The PDK used here is IHP SG13G2 with a modified .lib file: the timing, capacitance and power values were changed, while the .lef, .gds and wire RC files are unchanged. All results below are for the modified .lib, and differ from what the original PDK gives.

File: src/rtl/sram256x8_req_ctrl_if.sv
// Request/response bus between a requester and the SRAM front end.
// The master drives requests and response backpressure; the slave is the controller.
interface sram256x8_req_ctrl_if;
  logic       REQ_VALID;
  logic       REQ_READY;
  logic       REQ_WE;
  logic [7:0] REQ_ADDR;
  logic [7:0] REQ_WDATA;
  logic [7:0] REQ_WMASK;
  logic       RSP_VALID;
  logic       RSP_READY;
  logic [7:0] RSP_RDATA;

  modport master (
    output REQ_VALID, REQ_WE, REQ_ADDR, REQ_WDATA, REQ_WMASK, RSP_READY,
    input  REQ_READY, RSP_VALID, RSP_RDATA
  );

  modport slave (
    input  REQ_VALID, REQ_WE, REQ_ADDR, REQ_WDATA, REQ_WMASK, RSP_READY,
    output REQ_READY, RSP_VALID, RSP_RDATA
  );
endinterface

File: src/rtl/sram256x8_req_ctrl.sv
// Front end for the 256x8 bit-maskable single-port SRAM macro.
// Turns a valid/ready request stream into macro cycles, holds read data in a
// backpressured response register, and fills the array with INIT_VALUE after
// reset or on a CLEAR pulse.
module sram256x8_req_ctrl #(
  parameter bit         INIT_ON_RESET = 1'b1,
  parameter logic [7:0] INIT_VALUE    = 8'h00
) (
  input  logic                        CLK,
  input  logic                        RST,
  input  logic                        CLEAR,
  output logic                        INIT_DONE,
  sram256x8_req_ctrl_if.slave         bus,
  output logic                        SRAM_CEN,
  output logic                        SRAM_GWEN,
  output logic [7:0]                  SRAM_WEN,
  output logic [7:0]                  SRAM_A,
  output logic [7:0]                  SRAM_D,
  input  logic [7:0]                  SRAM_Q
);

  typedef enum logic {S_INIT, S_RUN} state_t;

  state_t     state;
  logic [7:0] cnt;
  logic       rd_pend;
  logic       clear_pending;
  logic       rsp_valid;
  logic [7:0] rsp_rdata;
  logic       req_ready;
  logic       acc;

  // One read in flight at a time; a held response only blocks if it is not
  // being drained this cycle. Forced low during reset so the first cycle is clean.
  assign req_ready = ~RST & (state == S_RUN) & ~rd_pend & ~clear_pending &
                     (~rsp_valid | bus.RSP_READY);
  assign acc       = bus.REQ_VALID & req_ready;

  assign bus.REQ_READY = req_ready;
  assign bus.RSP_VALID = rsp_valid;
  assign bus.RSP_RDATA = rsp_rdata;
  assign INIT_DONE     = (state == S_RUN);

  // Macro pins: the macro samples these at the next edge, so they are a pure
  // function of current state and the request accepted this cycle.
  always_comb begin
    SRAM_CEN  = 1'b1;
    SRAM_GWEN = 1'b1;
    SRAM_WEN  = 8'hFF;
    SRAM_A    = 8'h00;
    SRAM_D    = 8'h00;
    if (!RST) begin
      if (state == S_INIT) begin
        SRAM_CEN  = 1'b0;
        SRAM_GWEN = 1'b0;
        SRAM_WEN  = 8'h00;
        SRAM_A    = cnt;
        SRAM_D    = INIT_VALUE;
      end else if (acc) begin
        if (bus.REQ_WE) begin
          // An all-zero mask is accepted but never touches the macro.
          if (|bus.REQ_WMASK) begin
            SRAM_CEN  = 1'b0;
            SRAM_GWEN = 1'b0;
            SRAM_WEN  = ~bus.REQ_WMASK;
            SRAM_A    = bus.REQ_ADDR;
            SRAM_D    = bus.REQ_WDATA;
          end
        end else begin
          SRAM_CEN = 1'b0;
          SRAM_A   = bus.REQ_ADDR;
        end
      end
    end
  end

  // Control FSM, fill counter, read tracking and the response register.
  always_ff @(posedge CLK) begin
    if (RST) begin
      state         <= INIT_ON_RESET ? S_INIT : S_RUN;
      cnt           <= 8'h00;
      rd_pend       <= 1'b0;
      clear_pending <= 1'b0;
      rsp_valid     <= 1'b0;
      rsp_rdata     <= 8'h00;
    end else begin
      // Q is valid one edge after the macro saw the read; capture wins over drain.
      if (rd_pend) begin
        rsp_valid <= 1'b1;
        rsp_rdata <= SRAM_Q;
      end else if (rsp_valid && bus.RSP_READY) begin
        rsp_valid <= 1'b0;
      end

      case (state)
        S_INIT: begin
          cnt <= cnt + 8'd1;
          if (cnt == 8'hFF) state <= S_RUN;
        end
        default: begin
          rd_pend <= acc & ~bus.REQ_WE;
          // Let an outstanding read land before the fill overwrites the array.
          if (clear_pending && !rd_pend) begin
            state         <= S_INIT;
            cnt           <= 8'h00;
            clear_pending <= 1'b0;
          end else if (CLEAR) begin
            clear_pending <= 1'b1;
          end
        end
      endcase
    end
  end

endmodule

File: src/flat_wrapper.sv
// flat-port wrapper written by rule: the top's interface ports become plain ports
module sram256x8_req_ctrl_flat 
#(
  parameter bit         INIT_ON_RESET = 1'b1,
  parameter logic [7:0] INIT_VALUE    = 8'h00
)
  (CLK, RST, CLEAR, INIT_DONE, SRAM_CEN, SRAM_GWEN, SRAM_WEN, SRAM_A, SRAM_D, SRAM_Q, bus_REQ_VALID, bus_REQ_WE, bus_REQ_ADDR, bus_REQ_WDATA, bus_REQ_WMASK, bus_RSP_READY, bus_REQ_READY, bus_RSP_VALID, bus_RSP_RDATA);
  sram256x8_req_ctrl_if bus_i ();
  input  logic CLK;
  input  logic RST;
  input  logic CLEAR;
  output logic INIT_DONE;
  output logic SRAM_CEN;
  output logic SRAM_GWEN;
  output logic [7:0] SRAM_WEN;
  output logic [7:0] SRAM_A;
  output logic [7:0] SRAM_D;
  input  logic [7:0] SRAM_Q;
  input wire logic [$bits(bus_i.REQ_VALID)-1:0] bus_REQ_VALID;
  input wire logic [$bits(bus_i.REQ_WE)-1:0] bus_REQ_WE;
  input wire logic [$bits(bus_i.REQ_ADDR)-1:0] bus_REQ_ADDR;
  input wire logic [$bits(bus_i.REQ_WDATA)-1:0] bus_REQ_WDATA;
  input wire logic [$bits(bus_i.REQ_WMASK)-1:0] bus_REQ_WMASK;
  input wire logic [$bits(bus_i.RSP_READY)-1:0] bus_RSP_READY;
  output wire logic [$bits(bus_i.REQ_READY)-1:0] bus_REQ_READY;
  output wire logic [$bits(bus_i.RSP_VALID)-1:0] bus_RSP_VALID;
  output wire logic [$bits(bus_i.RSP_RDATA)-1:0] bus_RSP_RDATA;
  assign bus_i.REQ_VALID = bus_REQ_VALID;
  assign bus_i.REQ_WE = bus_REQ_WE;
  assign bus_i.REQ_ADDR = bus_REQ_ADDR;
  assign bus_i.REQ_WDATA = bus_REQ_WDATA;
  assign bus_i.REQ_WMASK = bus_REQ_WMASK;
  assign bus_i.RSP_READY = bus_RSP_READY;
  assign bus_REQ_READY = bus_i.REQ_READY;
  assign bus_RSP_VALID = bus_i.RSP_VALID;
  assign bus_RSP_RDATA = bus_i.RSP_RDATA;
  sram256x8_req_ctrl #(.INIT_ON_RESET(INIT_ON_RESET), .INIT_VALUE(INIT_VALUE)) u_core (.CLK(CLK), .RST(RST), .CLEAR(CLEAR), .INIT_DONE(INIT_DONE), .bus(bus_i), .SRAM_CEN(SRAM_CEN), .SRAM_GWEN(SRAM_GWEN), .SRAM_WEN(SRAM_WEN), .SRAM_A(SRAM_A), .SRAM_D(SRAM_D), .SRAM_Q(SRAM_Q));
endmodule
File: config.mk
export PLATFORM = ihp-sg13g2
export DESIGN_NAME = sram256x8_req_ctrl_flat
export DESIGN_NICKNAME = d
export VERILOG_FILES = /design/src/rtl/sram256x8_req_ctrl_if.sv /design/src/rtl/sram256x8_req_ctrl.sv /design/src/flat_wrapper.sv
export SDC_FILE = /design/constraint.sdc
export NUM_CORES = 1
export LEC_CHECK = 0
export ABC_AREA = 0
export BUFFER_PORTS_ARGS = -buffer_cell sg13g2_buf_2
export CAP_MARGIN = 25
export CORE_MARGIN = 20
export CORE_UTILIZATION = 51
export CTS_BUF_LIST = sg13g2_buf_4
export DETAILED_ROUTE_END_ITERATION = 10
export LIB_FILES = /design/modified/sg13g2_stdcell_typ_1p20V_25C.lib
export PLACE_DENSITY_LB_ADDON = 0.3
export RECOVER_POWER = 25
export SYNTH_ARGS = -nofsm -noshare
export SYNTH_HDL_FRONTEND = slang
export SYNTH_SLANG_ARGS = --single-unit
File: constraint.sdc
create_clock -name CLK -period 4.2 [get_ports CLK]
set_input_delay 0.42 -clock CLK [delete_from_list [all_inputs] [get_ports CLK]]
set_output_delay 0.42 -clock CLK [all_outputs]
set_load 0.05 [all_outputs]
File: ihp-sg13g2_excerpts/config.mk
# Excerpt of ihp-sg13g2/config.mk
# A value set with ?= is a default, which the design's own settings replace.
export DONT_USE_CELLS += \
sg13g2_lgcp_1 \
sg13g2_sighold \
sg13g2_slgcp_1 \
sg13g2_dfrbp_2
export IO_PLACER_V ?= Metal2
export IO_PLACER_H ?= Metal3
export CORE_MARGIN ?= 17.5
export PLACE_DENSITY ?= 0.65
export MIN_ROUTING_LAYER    ?= Metal2
export MAX_ROUTING_LAYER    ?= Metal5
File: ihp-sg13g2_excerpts/tech.lef
# Excerpt of ihp-sg13g2/lef/sg13g2_tech.lef
LAYER Metal1
  TYPE ROUTING ;
  DIRECTION HORIZONTAL ;
  PITCH 0.42 ;
  WIDTH 0.16 ;
END Metal1
LAYER Metal2
  TYPE ROUTING ;
  DIRECTION VERTICAL ;
  PITCH 0.48 ;
  WIDTH 0.20 ;
END Metal2
LAYER Metal3
  TYPE ROUTING ;
  DIRECTION HORIZONTAL ;
  PITCH 0.42 ;
  WIDTH 0.20 ;
END Metal3
LAYER Metal4
  TYPE ROUTING ;
  DIRECTION VERTICAL ;
  PITCH 0.48 ;
  WIDTH 0.20 ;
END Metal4
LAYER Metal5
  TYPE ROUTING ;
  DIRECTION HORIZONTAL ;
  PITCH 0.42 ;
  WIDTH 0.20 ;
END Metal5
# Excerpt of ihp-sg13g2/lef/sg13g2_stdcell.lef
SITE CoreSite
  CLASS CORE ;
  SIZE 0.48 BY 3.78 ;
END CoreSite
File: ihp-sg13g2_excerpts/setRC.tcl
# Excerpt of ihp-sg13g2/setRC.tcl
# kohm/um and pF/um, for estimates until the routed wires are extracted.
set_layer_rc -layer Metal2 -resistance 2.53519E-03 -capacitance 1.69121E-04
set_layer_rc -layer Metal3 -resistance 1.54329E-03 -capacitance 1.82832E-04
set_layer_rc -layer Metal4 -resistance 6.31424E-04 -capacitance 1.66454E-04
set_layer_rc -layer Metal5 -resistance 6.84051E-04 -capacitance 8.57431E-05
set_wire_rc -signal -resistance 2.07259E-03 -capacitance 1.73072E-04
set_wire_rc -clock -resistance 2.48603E-03 -capacitance 1.44812E-04
File: ihp-sg13g2_excerpts/modified/cells.lib
/* modified .lib: these are not the original PDK's values */
/* An excerpt, not the whole library; the values are the modified ones that the flow read. Cells:
   for some kinds of gate, the type with the most total area after synthesis of run 1. Some cells of
   the worst setup path after synthesis of run 1 are included. Some of that path's arcs have their
   delay table, with only the index points near the path's slews and loads. Further tables are
   examples, with their first few index points only. Other cells, attributes and tables are omitted.
   */
/* /design/modified/sg13g2_stdcell_typ_1p20V_25C.lib (modified) */
library (sg13g2_stdcell_typ_1p20V_25C) {
  delay_model : table_lookup;
  capacitive_load_unit (1,pf);
  leakage_power_unit : "1pW";
  time_unit : "1ns";
  voltage_unit : "1V";
  nom_voltage : 1.2;
  power_lut_template (POWER_7x7ds1) {
    variable_1 : input_transition_time;
    variable_2 : total_output_net_capacitance;
  }
  lu_table_template (TIMING_DELAY_7x7ds1) {
    variable_1 : input_net_transition;
    variable_2 : total_output_net_capacitance;
  }
  power_lut_template (passive_POWER_7x1ds1) {
    variable_1 : input_transition_time;
  }
  cell (sg13g2_a21oi_1) {
    area : 9.072;
    cell_leakage_power : 108.753;
    pin (Y) {
      direction : "output";
      function : "!((A1*A2)+B1)";
      timing () {
        related_pin : "A1";
        timing_sense : negative_unate;
        timing_type : combinational;
        cell_rise (TIMING_DELAY_7x7ds1) {
          index_1 ("0.0186, 0.0966, 0.174");
          index_2 ("0.001, 0.0234");
          values ( \
            "0.0792782, 0.302008", \
            "0.122775, 0.356864", \
            "0.146585, 0.402984" \
          );
        }
      }
      internal_power () {
        related_pin : "B1";
        rise_power (POWER_7x7ds1) {
          index_1 ("0.0186, 0.0966, 0.174");
          index_2 ("0.001, 0.0234");
          values ( \
            "0.00174178, 0.0020893", \
            "0.00169561, 0.00189601", \
            "0.00181521, 0.00183655" \
          );
        }
      }
    }
    pin (A1) {
      direction : "input";
      capacitance : 0.00250155;
    }
    pin (A2) {
      direction : "input";
      capacitance : 0.00253108;
    }
    pin (B1) {
      direction : "input";
      capacitance : 0.00238898;
    }
  }
  cell (sg13g2_and2_1) {
    area : 9.072;
    cell_leakage_power : 145.867;
    pin (X) {
      direction : "output";
      function : "(A*B)";
      timing () {
        related_pin : "A";
        timing_sense : positive_unate;
        timing_type : combinational;
        cell_rise (TIMING_DELAY_7x7ds1) {
          index_1 ("0.0186, 0.0966");
          index_2 ("0.001, 0.0234");
          values ( \
            "0.0729272, 0.14859", \
            "0.108336, 0.18507" \
          );
        }
      }
    }
    pin (A) {
      direction : "input";
      capacitance : 0.00190692;
    }
    pin (B) {
      direction : "input";
      capacitance : 0.00190209;
    }
  }
  cell (sg13g2_buf_8) {
    area : 23.5872;
    cell_leakage_power : 1149.87;
    pin (X) {
      direction : "output";
      function : "A";
      timing () {
        related_pin : "A";
        timing_sense : positive_unate;
        timing_type : combinational;
        cell_rise (TIMING_DELAY_7x7ds1) {
          index_1 ("0.0186, 0.0966, 0.174");
          index_2 ("0.001, 0.1872");
          values ( \
            "0.0888339, 0.20465", \
            "0.148949, 0.266635", \
            "0.188059, 0.308867" \
          );
        }
      }
    }
    pin (A) {
      direction : "input";
      capacitance : 0.0087371;
    }
  }
  cell (sg13g2_dfrbpq_1) {
    area : 48.9888;
    cell_leakage_power : 704.512;
    pin (Q) {
      direction : "output";
      function : "IQ";
      timing () {
        related_pin : "CLK";
        timing_sense : non_unate;
        timing_type : rising_edge;
        cell_rise (TIMING_DELAY_7x7ds1) {
          index_1 ("0.0186, 0.0966");
          index_2 ("0.0648, 0.108, 0.18");
          values ( \
            "0.424295, 0.574918, 0.825881", \
            "0.472054, 0.622776, 0.873899" \
          );
        }
      }
    }
    pin (CLK) {
      direction : "input";
      capacitance : 0.00196647;
      internal_power () {
        rise_power (passive_POWER_7x1ds1) {
          index_1 ("0.0186, 0.0966, 0.174");
          values ( \
            "0.00927931, 0.00895482, 0.008977" \
          );
        }
      }
    }
    pin (D) {
      direction : "input";
      capacitance : 0.00100793;
    }
    pin (RESET_B) {
      direction : "input";
      capacitance : 0.00361153;
    }
    ff (IQ,IQN) {
      clear : "RESET_B'";
      clocked_on : "CLK";
      next_state : "D";
    }
  }
  cell (sg13g2_inv_1) {
    area : 5.4432;
    cell_leakage_power : 66.1534;
    pin (Y) {
      direction : "output";
      function : "!(A)";
      timing () {
        related_pin : "A";
        timing_sense : negative_unate;
        timing_type : combinational;
        cell_rise (TIMING_DELAY_7x7ds1) {
          index_1 ("0.0186, 0.0966, 0.174");
          index_2 ("0.001, 0.0234, 0.039");
          values ( \
            "0.0316696, 0.130741, 0.197331", \
            "0.0613434, 0.196164, 0.265407", \
            "0.0761673, 0.247986, 0.325305" \
          );
        }
      }
    }
    pin (A) {
      direction : "input";
      capacitance : 0.00263805;
    }
  }
  cell (sg13g2_mux2_1) {
    area : 18.144;
    cell_leakage_power : 376.899;
    pin (X) {
      direction : "output";
      function : "(!S*A0)+(S*A1)";
      timing () {
        related_pin : "A0";
        timing_sense : positive_unate;
        timing_type : combinational;
        cell_rise (TIMING_DELAY_7x7ds1) {
          index_1 ("0.0186, 0.0966, 0.174");
          index_2 ("0.001, 0.0234");
          values ( \
            "0.0839835, 0.159055", \
            "0.121735, 0.19716", \
            "0.147425, 0.2238" \
          );
        }
      }
    }
    pin (A0) {
      direction : "input";
      capacitance : 0.00294738;
    }
    pin (A1) {
      direction : "input";
      capacitance : 0.00305769;
    }
    pin (S) {
      direction : "input";
      capacitance : 0.00535333;
    }
  }
  cell (sg13g2_nand2_1) {
    area : 7.2576;
    cell_leakage_power : 65.8089;
    pin (Y) {
      direction : "output";
      function : "!(A*B)";
      internal_power () {
        related_pin : "B";
        rise_power (POWER_7x7ds1) {
          index_1 ("0.0186, 0.0966");
          index_2 ("0.001, 0.0234");
          values ( \
            "0.00189897, 0.0020426", \
            "0.00175046, 0.00191008" \
          );
        }
      }
    }
    pin (A) {
      direction : "input";
      capacitance : 0.00225103;
    }
    pin (B) {
      direction : "input";
      capacitance : 0.00232293;
    }
  }
  cell (sg13g2_nand2_2) {
    area : 10.8864;
    pin (Y) {
      direction : "output";
      function : "!(A*B)";
      timing () {
        related_pin : "A";
        timing_sense : negative_unate;
        timing_type : combinational;
        cell_fall (TIMING_DELAY_7x7ds1) {
          index_1 ("0.0966, 0.174, 0.3294");
          index_2 ("0.001, 0.0468");
          values ( \
            "0.0744562, 0.259924", \
            "0.0925029, 0.31494", \
            "0.116793, 0.401498" \
          );
        }
      }
    }
    pin (A) {
      direction : "input";
      capacitance : 0.00436146;
    }
    pin (B) {
      direction : "input";
      capacitance : 0.00445624;
    }
  }
  cell (sg13g2_nand2b_1) {
    area : 9.072;
    pin (Y) {
      direction : "output";
      function : "!(!A_N*B)";
      timing () {
        related_pin : "B";
        timing_sense : negative_unate;
        timing_type : combinational;
        cell_fall (TIMING_DELAY_7x7ds1) {
          index_1 ("0.3294, 0.6408");
          index_2 ("0.001, 0.0234");
          values ( \
            "0.143831, 0.382148", \
            "0.181879, 0.503765" \
          );
        }
      }
    }
    pin (A_N) {
      direction : "input";
      capacitance : 0.0017489;
    }
    pin (B) {
      direction : "input";
      capacitance : 0.00235979;
    }
  }
  cell (sg13g2_nor2_1) {
    area : 7.2576;
    cell_leakage_power : 87.0697;
    pin (Y) {
      direction : "output";
      function : "!(A+B)";
    }
    pin (A) {
      direction : "input";
      capacitance : 0.00261498;
    }
    pin (B) {
      direction : "input";
      capacitance : 0.00251039;
    }
  }
  cell (sg13g2_nor4_2) {
    area : 21.7728;
    pin (Y) {
      direction : "output";
      function : "!(A+B+C+D)";
      timing () {
        related_pin : "C";
        timing_sense : negative_unate;
        timing_type : combinational;
        cell_rise (TIMING_DELAY_7x7ds1) {
          index_1 ("0.174, 0.3294, 0.6408");
          index_2 ("0.001, 0.0468");
          values ( \
            "0.234633, 0.746281", \
            "0.275494, 0.834374", \
            "0.329609, 0.993833" \
          );
        }
      }
    }
    pin (A) {
      direction : "input";
      capacitance : 0.00495264;
    }
    pin (B) {
      direction : "input";
      capacitance : 0.00491676;
    }
    pin (C) {
      direction : "input";
      capacitance : 0.00487797;
    }
    pin (D) {
      direction : "input";
      capacitance : 0.00475921;
    }
  }
  cell (sg13g2_o21ai_1) {
    area : 9.072;
    cell_leakage_power : 139.304;
    pin (Y) {
      direction : "output";
      function : "!((A1+A2)*B1)";
      timing () {
        related_pin : "A2";
        timing_sense : negative_unate;
        timing_type : combinational;
        cell_rise (TIMING_DELAY_7x7ds1) {
          index_1 ("0.174, 0.3294, 0.6408");
          index_2 ("0.0234, 0.039, 0.0648, 0.108");
          values ( \
            "0.507627, 0.699074, 1.0133, 1.53867", \
            "0.622141, 0.82487, 1.14344, 1.66852", \
            "0.804973, 1.04501, 1.39379, 1.93484" \
          );
        }
      }
    }
    pin (A1) {
      direction : "input";
      capacitance : 0.00370871;
    }
    pin (A2) {
      direction : "input";
      capacitance : 0.00367466;
    }
    pin (B1) {
      direction : "input";
      capacitance : 0.00353059;
    }
  }
  cell (sg13g2_or2_1) {
    area : 9.072;
    cell_leakage_power : 174.64;
    pin (X) {
      direction : "output";
      function : "(A+B)";
      timing () {
        related_pin : "A";
        timing_sense : positive_unate;
        timing_type : combinational;
        cell_rise (TIMING_DELAY_7x7ds1) {
          index_1 ("0.0186, 0.0966, 0.174");
          index_2 ("0.001, 0.0234, 0.039");
          values ( \
            "0.0648217, 0.140692, 0.19064", \
            "0.10756, 0.184032, 0.234041", \
            "0.135122, 0.212594, 0.262555" \
          );
        }
      }
    }
    pin (A) {
      direction : "input";
      capacitance : 0.00229594;
    }
    pin (B) {
      direction : "input";
      capacitance : 0.00213632;
    }
  }
  cell (sg13g2_tiehi) {
    area : 7.2576;
    cell_leakage_power : 54.0015;
    pin (L_HI) {
      direction : "output";
      function : "1";
    }
  }
  cell (sg13g2_xnor2_1) {
    area : 14.5152;
    cell_leakage_power : 146.075;
    pin (Y) {
      direction : "output";
      function : "!(A^B)";
      timing () {
        related_pin : "A";
        timing_sense : non_unate;
        timing_type : combinational;
        cell_rise (TIMING_DELAY_7x7ds1) {
          index_1 ("0.0186, 0.0966");
          index_2 ("0.001, 0.0234, 0.039");
          values ( \
            "0.0902975, 0.309449, 0.458736", \
            "0.136017, 0.362848, 0.512739" \
          );
        }
      }
    }
    pin (A) {
      direction : "input";
      capacitance : 0.00573423;
    }
    pin (B) {
      direction : "input";
      capacitance : 0.00519008;
    }
  }
}
Results with the modified .lib:
* Yosys cells after proc, flatten, opt, wreduce, memory -nomap -nowiden
Index checks and enable logic that the tools add are counted.
Word-level totals: register bits 20, input port bits 38, output and inout bits 37
Operators by class: $add $sub $neg 1, eq/ne operators 2, mux-type cells 33, bitwise operators 13, reductions and logical operators 7
Operator list (number):
- 8-bit 2-to-1 mux | 17
- 1-bit 2-to-1 mux | 16
- 8-bit by 1-bit adder with 8-bit output (second input constant) | 1
- 8-bit == test (second input constant) | 1
- 8-bit NOT | 1
- 8-bit OR reduction | 1
- 1-bit bitwise AND | 6
- 1-bit NOT | 5
- 2-bit nonzero test | 2
- 1-bit logical AND | 2
- 2-bit != test (second input constant) | 1
- 2-bit AND reduction | 1
- 1-bit logical NOT | 1
- 1-bit bitwise OR | 1

* Depth between registers and ports, before layout
Gate-level depths: netlist of run 1.
word-level depth 9, depth in mapped cells 6

* Worst setup path after synthesis of run 1
No wires, ideal clock.
path kind register to output, start point register u_core.state, in the netlist u_core.INIT_DONE, end point output SRAM_A[0], data arrival time 2155 ps, setup slack 1625 ps, cell stages (with the launch flop) 5, path buffers 0, path through dfrbpq_1 nand2b_1 nor4_2 nand2_2 o21ai_1
Between the ends: cells in the longest elaborated chain, start to end 8
Ends and longest elaborated chain:
- start, declared | line sram256x8_req_ctrl.sv:24 | state_t state;
- start signal, assigned | line sram256x8_req_ctrl.sv:80 | state <= INIT_ON_RESET ? S_INIT : S_RUN;
- 1-bit bitwise AND (4 in series) | line sram256x8_req_ctrl.sv:35 | assign req_ready = ~RST & (state == S_RUN) & ~rd_pend & ~clear_pending &
- 1-bit bitwise AND | line sram256x8_req_ctrl.sv:37 | assign acc = bus.REQ_VALID & req_ready;
- 8-bit 2-to-1 mux | line sram256x8_req_ctrl.sv:59 | end else if (acc) begin
- 8-bit 2-to-1 mux (*) | line sram256x8_req_ctrl.sv:53 | if (state == S_INIT) begin
- 8-bit 2-to-1 mux (*) | line sram256x8_req_ctrl.sv:52 | if (!RST) begin
- end, declared | line flat_wrapper.sv:16 | output logic [7:0] SRAM_A;
Every way passes the cells marked *; elsewhere a longest branch is shown, timed or not.

* Worst setup path after layout of run 1
start point register u_core.state, in the netlist u_core.INIT_DONE, end point output SRAM_A[7]
The elaborated chain is that of the path after synthesis.

* The excerpt's cells in the synthesized netlist of run 1
Cells by type:
- dfrbpq_1 | number 20, total area 979.8 µm²
- a21oi_1 | number 19, total area 172.4 µm²
- nand2_1 | number 22, total area 159.7 µm²
- and2_1 | number 13, total area 117.9 µm²
- o21ai_1 | number 12, total area 108.9 µm²
- nand2b_1 | number 10, total area 90.7 µm²
- nor2_1 | number 11, total area 79.8 µm²
- inv_1 | number 12, total area 65.3 µm²
- mux2_1 | number 3, total area 54.4 µm²
- buf_8 | number 2, total area 47.2 µm²
- nor4_2 | number 2, total area 43.5 µm²
- xnor2_1 | number 1, total area 14.5 µm²
- nand2_2 | number 1, total area 10.9 µm²
- or2_1 | number 1, total area 9.1 µm²
- tiehi | number 1, total area 7.3 µm²
- types not in the excerpt (11) | number 22, total area 226.8 µm²
- all cells | number 152, total area 2188.1 µm²

* Worst setup path after synthesis of run 1, arc by arc
No wires, ideal clock.
Launch: path kind register to output, launch clock arrival 0.0000 ns
Arc by arc:
- dfrbpq_1 | timing arc CLK -> Q, transitions rise -> rise, input slew 0.0000 ns, fanout 8, load capacitance 0.0688 pF, cell delay 0.4269 ns
- nand2b_1 | timing arc B -> Y, transitions rise -> fall, input slew 0.3593 ns, fanout 3, load capacitance 0.0121 pF, cell delay 0.2700 ns
- nor4_2 | timing arc C -> Y, transitions fall -> rise, input slew 0.1893 ns, fanout 3, load capacitance 0.0095 pF, cell delay 0.3341 ns
- nand2_2 | timing arc A -> Y, transitions rise -> fall, input slew 0.2794 ns, fanout 8, load capacitance 0.0278 pF, cell delay 0.2636 ns
- o21ai_1 | timing arc A2 -> Y, transitions fall -> rise, input slew 0.2068 ns, fanout 1, load capacitance 0.0500 pF, cell delay 0.8600 ns
End of the path: data arrival time 2.1546 ns, data required time 3.7800 ns, setup slack 1.6254 ns

Results with the modified .lib:
==> results of run 1 <==
-- cells by family (layout without fill, tap and decap cells) --
kind of cell | after synthesis | in the layout | synth area share
buffers and inverters | 18 | 100 | 0.0647
DFF | 20 | 20 | 0.448
AOI/OAI and AO/OA | 32 | 32 | 0.133
and+or+nand+nor | 76 | 76 | 0.313
xor gates and xnor gates | 2 | 2 | 0.0133
other | 1 | 20 | 0.00332
muxes | 3 | 3 | 0.0249
-- metal layers --
metal / vias to the layer above / global-route usage / wire, um
Metal1: 699 / - / -
Metal2: 515 / 0.171 / 2680
Metal3: 10 / 0.107 / 2570
Metal4: 0 / 0 / 47
Metal5: - / 0 / 0
-- state kept, by name (all words and copies together) (netlist names) --
register	flops
u_core.INIT_DONE	1
u_core.bus.RSP_RDATA	8
u_core.bus.RSP_VALID	1
u_core.clear_pending	1
u_core.cnt	8
u_core.rd_pend	1
-- cells in the final DEF, fill, tap and decap left out --
master	instances
buf_2	65
nand2_1	22
dfrbpq_1	20
tiehi	20
a21oi_1	19
buf_1	18
and2_1	13
inv_1	12
o21ai_1	12
nor2_1	11
nand2b_1	10
buf_4	5
nand3_1	4
nor4_1	3
mux2_1	3
nor2b_1	2
nor4_2	2
nand3b_1	2
nand4_1	2
nand2b_2	1
nand2_2	1
and4_1	1
or2_1	1
xor2_1	1
xnor2_1	1
nor3_1	1
a22oi_1	1
-- worst max-delay path by stage --
stage                                 from         to  slack (ps)  cells after the start
after global placement                 RST  SRAM_A[6]        1800                      6
after global routing      u_core.INIT_DONE  SRAM_A[6]        1340                      5
after CTS                 u_core.INIT_DONE  SRAM_A[1]        1520                      5
after detailed placement               RST  SRAM_A[1]        1750                      6
final                     u_core.INIT_DONE  SRAM_A[7]        1530                      5
after floorplan           u_core.INIT_DONE  SRAM_A[0]        1630                      4
-- layout make-up --
type                            instances  area (um^2)  share of cell area
Multi-Input combinational cell        113         1060               0.348
Sequential cell                        20          980               0.322
Timing Repair Buffer                   83          720               0.237
Tie cell                               20          145              0.0477
Clock buffer                            5         72.6              0.0239
Inverter                               12         65.3              0.0215
-- per-stage QoR --
stage / setup slack, ps / util / hold slack, ps / instance area, um^2 / std cells
after floorplan: 1630 / - / 396 / 2330 / 171
after global placement: 1800 / 0.756 / 415 / 2990 / 248
after detailed placement: 1750 / 0.756 / 419 / 2990 / 248
after CTS: 1520 / 0.775 / 377 / 3060 / 253
after global routing: 1340 / 0.771 / 367 / 3040 / 253
final: 1530 / 0.771 / 384 / 3040 / 253
-- worst max-delay path: cells and delay by family (launching register included) --
| family | cells | cell delay, ps |
|---|---|---|
| AND/OR/NAND/NOR | 3 | 990 |
| flip-flops | 1 | 330 |
| buffers and inverters | 1 | 330 |
| AO/OA/AOI/OAI | 1 | 290 |
-- power groups by stage --
| stage | Clock (mW) | Combinational, mW | Sequential (mW) |
|---|---|---|---|
| after global routing | 0.0694 | 0.0384 | 0.219 |
| after detailed placement | 0 | 0.0346 | 0.223 |
| after CTS | 0.0623 | 0.0348 | 0.219 |
| after global placement | 0 | 0.0340 | 0.222 |
| final | 0.0609 | 0.0350 | 0.219 |
| after floorplan | 0 | 0.0209 | 0.222 |
==> flow_summary_export.csv, run 1 <==
group,metric,value,unit
detailed_routing,viasPerCell,4.84,
floorplanning,die_area,11100,um^2
worst_setup_path,r2r_end,"u_core.INIT_DONE",
timing,drv_fanout,0,
floorplanning,start_util,0.554,
timing,clock.fmax,0.375,GHz
clock_tree,cts_tree,"done",
power,leakagePower,82.8,nW
logic_synthesis,synth-seq-cells,20,
timing,tightest_slew,428,ps
worst_setup_path,rr_startpoint,"u_core.INIT_DONE",
power,p_sw,0.0597,mW
global_route,grt_pass1_vias,1222,
detailed_routing,wl_per_cell,20.9,um
global_route,overflow,0,
worst_setup_path,cp_max_fo,8,
power,p_sw_frac,0.190,
global_route,antenna_found_initial,0,
worst_hold_path,hp-class,"input pin to flop",
clock_tree,cts_buffer_depth,2,
global_route,grt_pass1_wl,8020,um
worst_setup_path,worstPathCellList,"nand2b_1 > nor4_2 > nand2_2 > o21ai_1 > buf_2",
worst_hold_path,hold_start,"RST",
logic_synthesis,ys.flop_type,"dfrbpq_1",
cells_and_area,drive_gt1_frac,0.292,
logic_synthesis,seq_area_frac_synth,0.448,
logic_synthesis,synth_area_per_cell,14.4,um^2
floorplanning,taps,0,
floorplanning,io_pins,75,
logic_synthesis,yosysMostFrequentCell,"nand2_1",
cells_and_area,nNetsFinal,293,
logic_synthesis,ys_warn_count,1,
cells_and_area,fillers,191,
timing,final-setup-viol-count,0,
worst_setup_path,worstPathArrival,2250,ps
worst_hold_path,whs_path_depth,2,
clock_tree,clock_latency,310,ps
flow_run,max-cap-violations,0,
worst_setup_path,setup.worst_path.class,"flop to output port",
timing,clock_skew,4.17,ps
cells_and_area,syn_to_final_growth,39.1,%
power,peakVddDrop,0.958,mV
placed_design,hpwlAfterDp,4600,um
detailed_routing,drc,0,
power,internal_power,0.255,mW
worst_setup_path,cp_slowest_cell,"nor4_2",
placed_design,place_congestion,0.569,
clock_tree,htreeDepth,2,
logic_synthesis,synthTopCellsByCount,"nand2_1, dfrbpq_1, a21oi_1",
clock_tree,clk_pin_slew,60,ps
power,p_comb_frac,0.111,
detailed_routing,drtIter0Drc,36,
floorplanning,die_x,106,um
detailed_routing,routed-via-count,1224,
timing,rsz0062_at_grt,"no",
worst_setup_path,cp.required,3780,ps
power,powerDensity,103,nW/um^2
power,p_clk_frac,0.193,
worst_setup_path,setup.worst_path.start_class,"flop",
logic_synthesis,synth_cells,152,
worst_setup_path,critPathMaxStageDelay,370,ps
power,pwr-share-seq,0.695,
worst_setup_path,end_kind,"output port",
detailed_routing,ant_nets,0,
floorplanning,core,3950,um^2
floorplanning,fp.dieH,106,um
clock_tree,clock-sinks,20,
logic_synthesis,synthTopCellsByArea,"dfrbpq_1, a21oi_1, nand2_1",
worst_setup_path,r2r_cells,4,
clock_tree,cts-root-buf,"buf_4",
worst_hold_path,holdPathEnd,"u_core.INIT_DONE",
logic_synthesis,synth.distinct_cells,26,
detailed_routing,routed_wl,5290,um
timing,fin_crit,2670,ps
logic_synthesis,yosys.area.top_type,"dfrbpq_1",
global_route,track_usage,0.0673,
logic_synthesis,synth_area,2190,um^2
clock_tree,cts-buffers-inserted,5,
clock_tree,hold_buffers,0,
detailed_routing,first_pass_iters,4,
status,run_status,"finished clean",
worst_setup_path,ff2ff_setup_slack,2540,ps
timing,min_period_over_period,0.636,
placed_design,io_buffers,74,
clock_tree,post-cts-setup-buffer-count,0,
logic_synthesis,synth_top_area_frac,0.448,
timing,hold_viol_final,0,
clock_tree,cts-resized-gates,0,
timing,drv_slew,0,
power,finalPower,0.315,mW
cells_and_area,antennaDiodeCount,0,
timing,setup_tns,0,ps
floorplanning,rows,16,
timing,maxSlewHeadroom,0.829,
global_route,grt_max_degree,9,
Power figures use the tool's default switching activity.
==> inputs of run 2 (changes only) <==
Settings changed: CORE_UTILIZATION 51 to 43.
Clock period 4.2 ns to 2.4 ns, I/O delays scaled along.
Results with the modified .lib:
==> flow_summary_export.csv, run 2 (synthesis results as in run 1) <==
group,metric,value,unit
status,run_status,"finished clean",
floorplanning,start_util,0.453,
timing,maxSlewHeadroom,0.817,
detailed_routing,first_pass_iters,2,
worst_setup_path,worstPathArrival,1980,ps
floorplanning,io_pins,75,
global_route,grt_pass1_wl,8140,um
timing,tightest_slew,459,ps
global_route,grt_pass1_vias,1261,
worst_setup_path,setup.worst_path.class,"flop to output port",
placed_design,io_buffers,74,
worst_setup_path,setup.worst_path.start_class,"flop",
power,powerDensity,178,nW/um^2
detailed_routing,viasPerCell,4.89,
detailed_routing,routed-via-count,1247,
timing,final-setup-viol-count,0,
cells_and_area,drive_gt1_frac,0.294,
clock_tree,hold_buffers,0,
cells_and_area,seq_area,980,um^2
timing,hold_viol_final,0,
floorplanning,taps,0,
worst_setup_path,cp.required,2160,ps
timing,layout_setup_ws,184,ps
flow_run,max-cap-violations,0,
global_route,track_usage,0.0597,
cells_and_area,multi_input_area,1070,um^2
timing,min_period_over_period,0.923,
clock_tree,cts_buffer_depth,2,
worst_hold_path,whs_path_depth,3,
floorplanning,fp.dieH,111,um
worst_setup_path,cp_max_fo,8,
placed_design,hpwlAfterDp,4570,um
worst_setup_path,end_kind,"output port",
power,leakagePower,131,nW
clock_tree,cts-buffers-inserted,5,
clock_tree,clk_pin_slew,60,ps
timing,clock.fmax,0.451,GHz
clock_tree,clock_latency,310,ps
timing,drv_slew,0,
global_route,overflow,0,
global_route,grt_max_degree,9,
detailed_routing,routed_wl,5270,um
cells_and_area,antennaDiodeCount,0,
timing,setup_tns,0,ps
worst_setup_path,cp_slowest_cell,"dfrbpq_1",
power,peakVddDrop,1.44,mV
timing,fin_crit,2220,ps
timing,rsz0062_at_grt,"no",
cells_and_area,syn_to_final_growth,40.2,%
timing,drv_fanout,0,
detailed_routing,drtIter0Drc,60,
worst_hold_path,hp-class,"input pin to flop",
placed_design,pre_cts_slack,232,ps
worst_setup_path,worstPathCellList,"nand2b_2 > nor4_2 > nand2_2 > buf_4 > o21ai_1 > buf_2",
floorplanning,rows,18,
clock_tree,clock-sinks,20,
worst_setup_path,critPathMaxStageDelay,340,ps
clock_tree,cts_tree,"done",
clock_tree,cts-root-buf,"buf_4",
floorplanning,core,4830,um^2
cells_and_area,final_common_cell,"buf_2",
cells_and_area,fillers,271,
floorplanning,die_x,111,um
worst_setup_path,critPathTopFamily,"simple AND/OR/NAND/NOR gates",
worst_setup_path,crit_cells,6,
cells_and_area,nNetsFinal,295,
cells_and_area,most-common-layout-cells,"buf_2, nand2_1, buf_1, dfrbpq_1, tiehi",
worst_setup_path,r2r_cells,4,
detailed_routing,ant_nets,0,
detailed_routing,wl_per_cell,20.7,um
floorplanning,die_area,12400,um^2
timing,clock_skew,5.42,ps
global_route,antenna_found_initial,0,
timing,hold-worst-slack,213,ps
placed_design,place_congestion,0.584,
worst_setup_path,cp_num_buf_inv,2,
detailed_routing,drc,0,
clock_tree,htreeDepth,2,
==> run 2: cell types whose count changed in the layout (fill, tap and decap cells not counted), sizes merged <==
cell / change
buf: +2
==> run 2: power breakdown <==
part / internal [mW] / total, mW / switching, mW
Sequential: 0.380 / 0.383 / 0.00285
Clock: 0.0470 / 0.103 / 0.0556
Combinational: 0.0189 / 0.0610 / 0.0421
Total: 0.446 / 0.547 / 0.101
==> run 2: final cells by class <==
cell class / count / area share
flip-flops and latches: 20 / 0.319
inverters: 12 / 0.0213
tie cells: 20 / 0.0473
multi-input cells: 113 / 0.347
clock buffers: 5 / 0.0237
repair buffers: 85 / 0.241
==> run 2: routing by layer <==
metal / share of wire / track usage / wire length, um / up-vias
Metal1: - / - / - / 708
Metal3: 0.48 / 0.0908 / 2500 / 11
Metal2: 0.51 / 0.157 / 2710 / 528
Metal4: 0.011 / 0 / 56 / 0
Metal5: 0 / 0 / 0 / -
==> run 2: worst reg2reg max path, stage delays in order, from the launching register on <==
cell and delay, ps:
dfrbpq_1 310, nor2b_1 450, and4_1 330, nand4_1 240, a21oi_1 210
==> run 2: timing repair <==
action,CTS,global route
gates resized for setup,0,1
endpoints found under the hold margin,0,0
pin swaps,1,1
setup buffers,1,1
endpoints found under the setup margin,8,24
==> run 2: per-stage QoR <==
step | total power [mW] | instances | cell area, um^2 | util
after detailed placement | 0.450 | 248 | 2990 | 0.618
after global placement | 0.450 | 248 | 2990 | 0.618
after CTS | 0.552 | 254 | 3070 | 0.636
final | 0.547 | 255 | 3070 | 0.635
after floorplan | 0.425 | 171 | 2330 | -
after global routing | 0.571 | 255 | 3070 | 0.635
==> run 2: path summary, 6_finish.rpt <==
| kind | startpoint | endpoint | slack [ps] |
|---|---|---|---|
| max | u_core.INIT_DONE | SRAM_A[3] | 180 |
| min | SRAM_Q[0] | u_core.bus.RSP_RDATA[0] | 210 |
| max reg2reg | u_core.INIT_DONE | u_core.INIT_DONE | 670 |
| min reg2reg | u_core.bus.RSP_RDATA[2] | u_core.bus.RSP_RDATA[2] | 440 |
==> inputs of run 3 (changes only) <==
--- a/config.mk
+++ b/config.mk
@@ -10,4 +10,6 @@
 export CAP_MARGIN = 25
+export CELL_PAD_IN_SITES_DETAIL_PLACEMENT = 1
+export CELL_PAD_IN_SITES_GLOBAL_PLACEMENT = 2
 export CORE_MARGIN = 20
-export CORE_UTILIZATION = 43
+export CORE_UTILIZATION = 24
 export CTS_BUF_LIST = sg13g2_buf_4
==> constraint.sdc (replaced) <==
create_clock -name CLK -period 2.4 [get_ports CLK]
set_input_delay 0.12 -clock CLK [delete_from_list [all_inputs] [get_ports CLK]]
set_output_delay 0.12 -clock CLK [all_outputs]
set_load 0.05 [all_outputs]
Results with the modified .lib:
==> flow_summary_export.csv, run 3 (synthesis results as in run 1) <==
group,metric,value,unit
status,run_status,"finished clean",
timing,hold_viol_final,0,
power,powerDensity,181,nW/um^2
cells_and_area,antennaDiodeCount,0,
clock_tree,clock-sinks,20,
detailed_routing,first_pass_iters,4,
timing,rsz0062_at_grt,"no",
power,peakVddDrop,0.967,mV
global_route,overflow,0,
placed_design,place_congestion,0.508,
clock_tree,htreeDepth,2,
worst_setup_path,cp.required,2280,ps
global_route,grt_pass1_vias,1409,
timing,maxSlewHeadroom,0.822,
timing,drv_fanout,0,
global_route,grt_pass1_wl,9130,um
floorplanning,fp.dieH,135,um
detailed_routing,routed-via-count,1261,
global_route,antenna_found_initial,0,
clock_tree,cts-root-buf,"buf_4",
flow_run,max-cap-violations,0,
placed_design,postPlaceCellArea,2990,um^2
floorplanning,core,8620,um^2
clock_tree,clock_latency,320,ps
placed_design,hpwlAfterDp,5230,um
detailed_routing,drc,0,
clock_tree,clk_pin_slew,60,ps
cells_and_area,syn_to_final_growth,40.7,%
detailed_routing,drtIter0Drc,25,
placed_design,io_buffers,74,
worst_setup_path,setup.worst_path.start_class,"flop",
worst_setup_path,setup.worst_path.class,"flop to output port",
cells_and_area,most-common-layout-cells,"buf_2, nand2_1, buf_1, dfrbpq_1, tiehi",
cells_and_area,final_common_cell,"buf_2",
global_route,grt_max_degree,9,
worst_hold_path,hp-class,"input pin to flop",
detailed_routing,wl_per_cell,24.0,um
clock_tree,cts_buffer_depth,2,
worst_setup_path,worstPathArrival,2030,ps
floorplanning,taps,0,
power,leakagePower,325,nW
clock_tree,hold_buffers,0,
timing,min_period_over_period,0.896,
worst_setup_path,cp_max_fo,8,
cells_and_area,nNetsFinal,295,
worst_setup_path,end_kind,"output port",
floorplanning,start_util,0.254,
timing,drv_slew,0,
timing,setup_tns,0,ps
timing,clock.fmax,0.465,GHz
timing,fin_crit,2150,ps
global_route,track_usage,0.0455,
floorplanning,io_pins,75,
timing,clock_skew,9.02,ps
clock_tree,cts_tree,"done",
timing,tightest_slew,445,ps
cells_and_area,fin_area,3080,um^2
clock_tree,cts-buffers-inserted,5,
detailed_routing,routed_wl,6110,um
detailed_routing,ant_nets,0,
floorplanning,die_area,18400,um^2
detailed_routing,viasPerCell,4.95,
floorplanning,die_x,135,um
floorplanning,rows,24,
timing,final-setup-viol-count,0,
cells_and_area,drive_gt1_frac,0.294,
run 3: repair_timing:
| item | CTS | global route |
|---|---|---|
| gates resized for setup | 0 | 3 |
| cloned | 0 | 0 |
| pin swaps | 1 | 1 |
| setup buffers | 1 | 1 |
| setup endpoints to repair | 8 | 8 |
| endpoints found under the hold margin | 0 | 0 |
run 3: worst paths after layout:
path | from | endpoint | slack (ps) | cells past startpoint
hold reg to reg | u_core.bus.RSP_RDATA[1] | u_core.bus.RSP_RDATA[1] | 440 | 2
hold / removal | RST | u_core.bus.RSP_VALID | 70 | 2
setup reg to reg | u_core.INIT_DONE | u_core.INIT_DONE | 760 | 4
setup / recovery | u_core.bus.RSP_VALID | SRAM_A[6] | 250 | 6
run 3: critical path, stage by stage, from the launching register on:
cell      delay (ps)
dfrbpq_1         240
nor2b_1          210
nor4_2           410
nand2_2          160
buf_4            200
o21ai_1          180
buf_2            310
run 3: routing by layer:
metal   vias up  global-route usage  wire length (um)
Metal5        -                   0                 0
Metal4        0                   0                 8
Metal3        4              0.0753              2950
Metal2      552               0.111              3150
Metal1      705                   -                 -
run 3: power breakdown:
part | internal [mW] | switching [mW]
clock | 0.0471 | 0.0663
sequential | 0.380 | 0.00280
combinational | 0.0189 | 0.0425
total | 0.446 | 0.112
run 3: metrics by stage:
stage | setup WS, ps | std cells | hold slack [ps] | util | power [mW]
final | 250 | 255 | 71.5 | 0.357 | 0.558
after global routing | 41.6 | 255 | 54.3 | 0.357 | 0.586
after CTS | 91.4 | 254 | 58.3 | 0.356 | 0.567
after detailed placement | 290 | 248 | 410 | 0.346 | 0.452
after global placement | 427 | 248 | 408 | 0.346 | 0.451
after floorplan | 125 | 171 | 284 | - | 0.425
run 3: final cells by class:
| type | instances | area, um^2 |
|---|---|---|
| clock buffer | 5 | 72.6 |
| fill | 671 | 5540 |
| inverter | 12 | 65.3 |
| multi-input combinational | 113 | 1070 |
| sequential | 20 | 980 |
| tie | 20 | 145 |
| timing repair buffer | 85 | 751 |
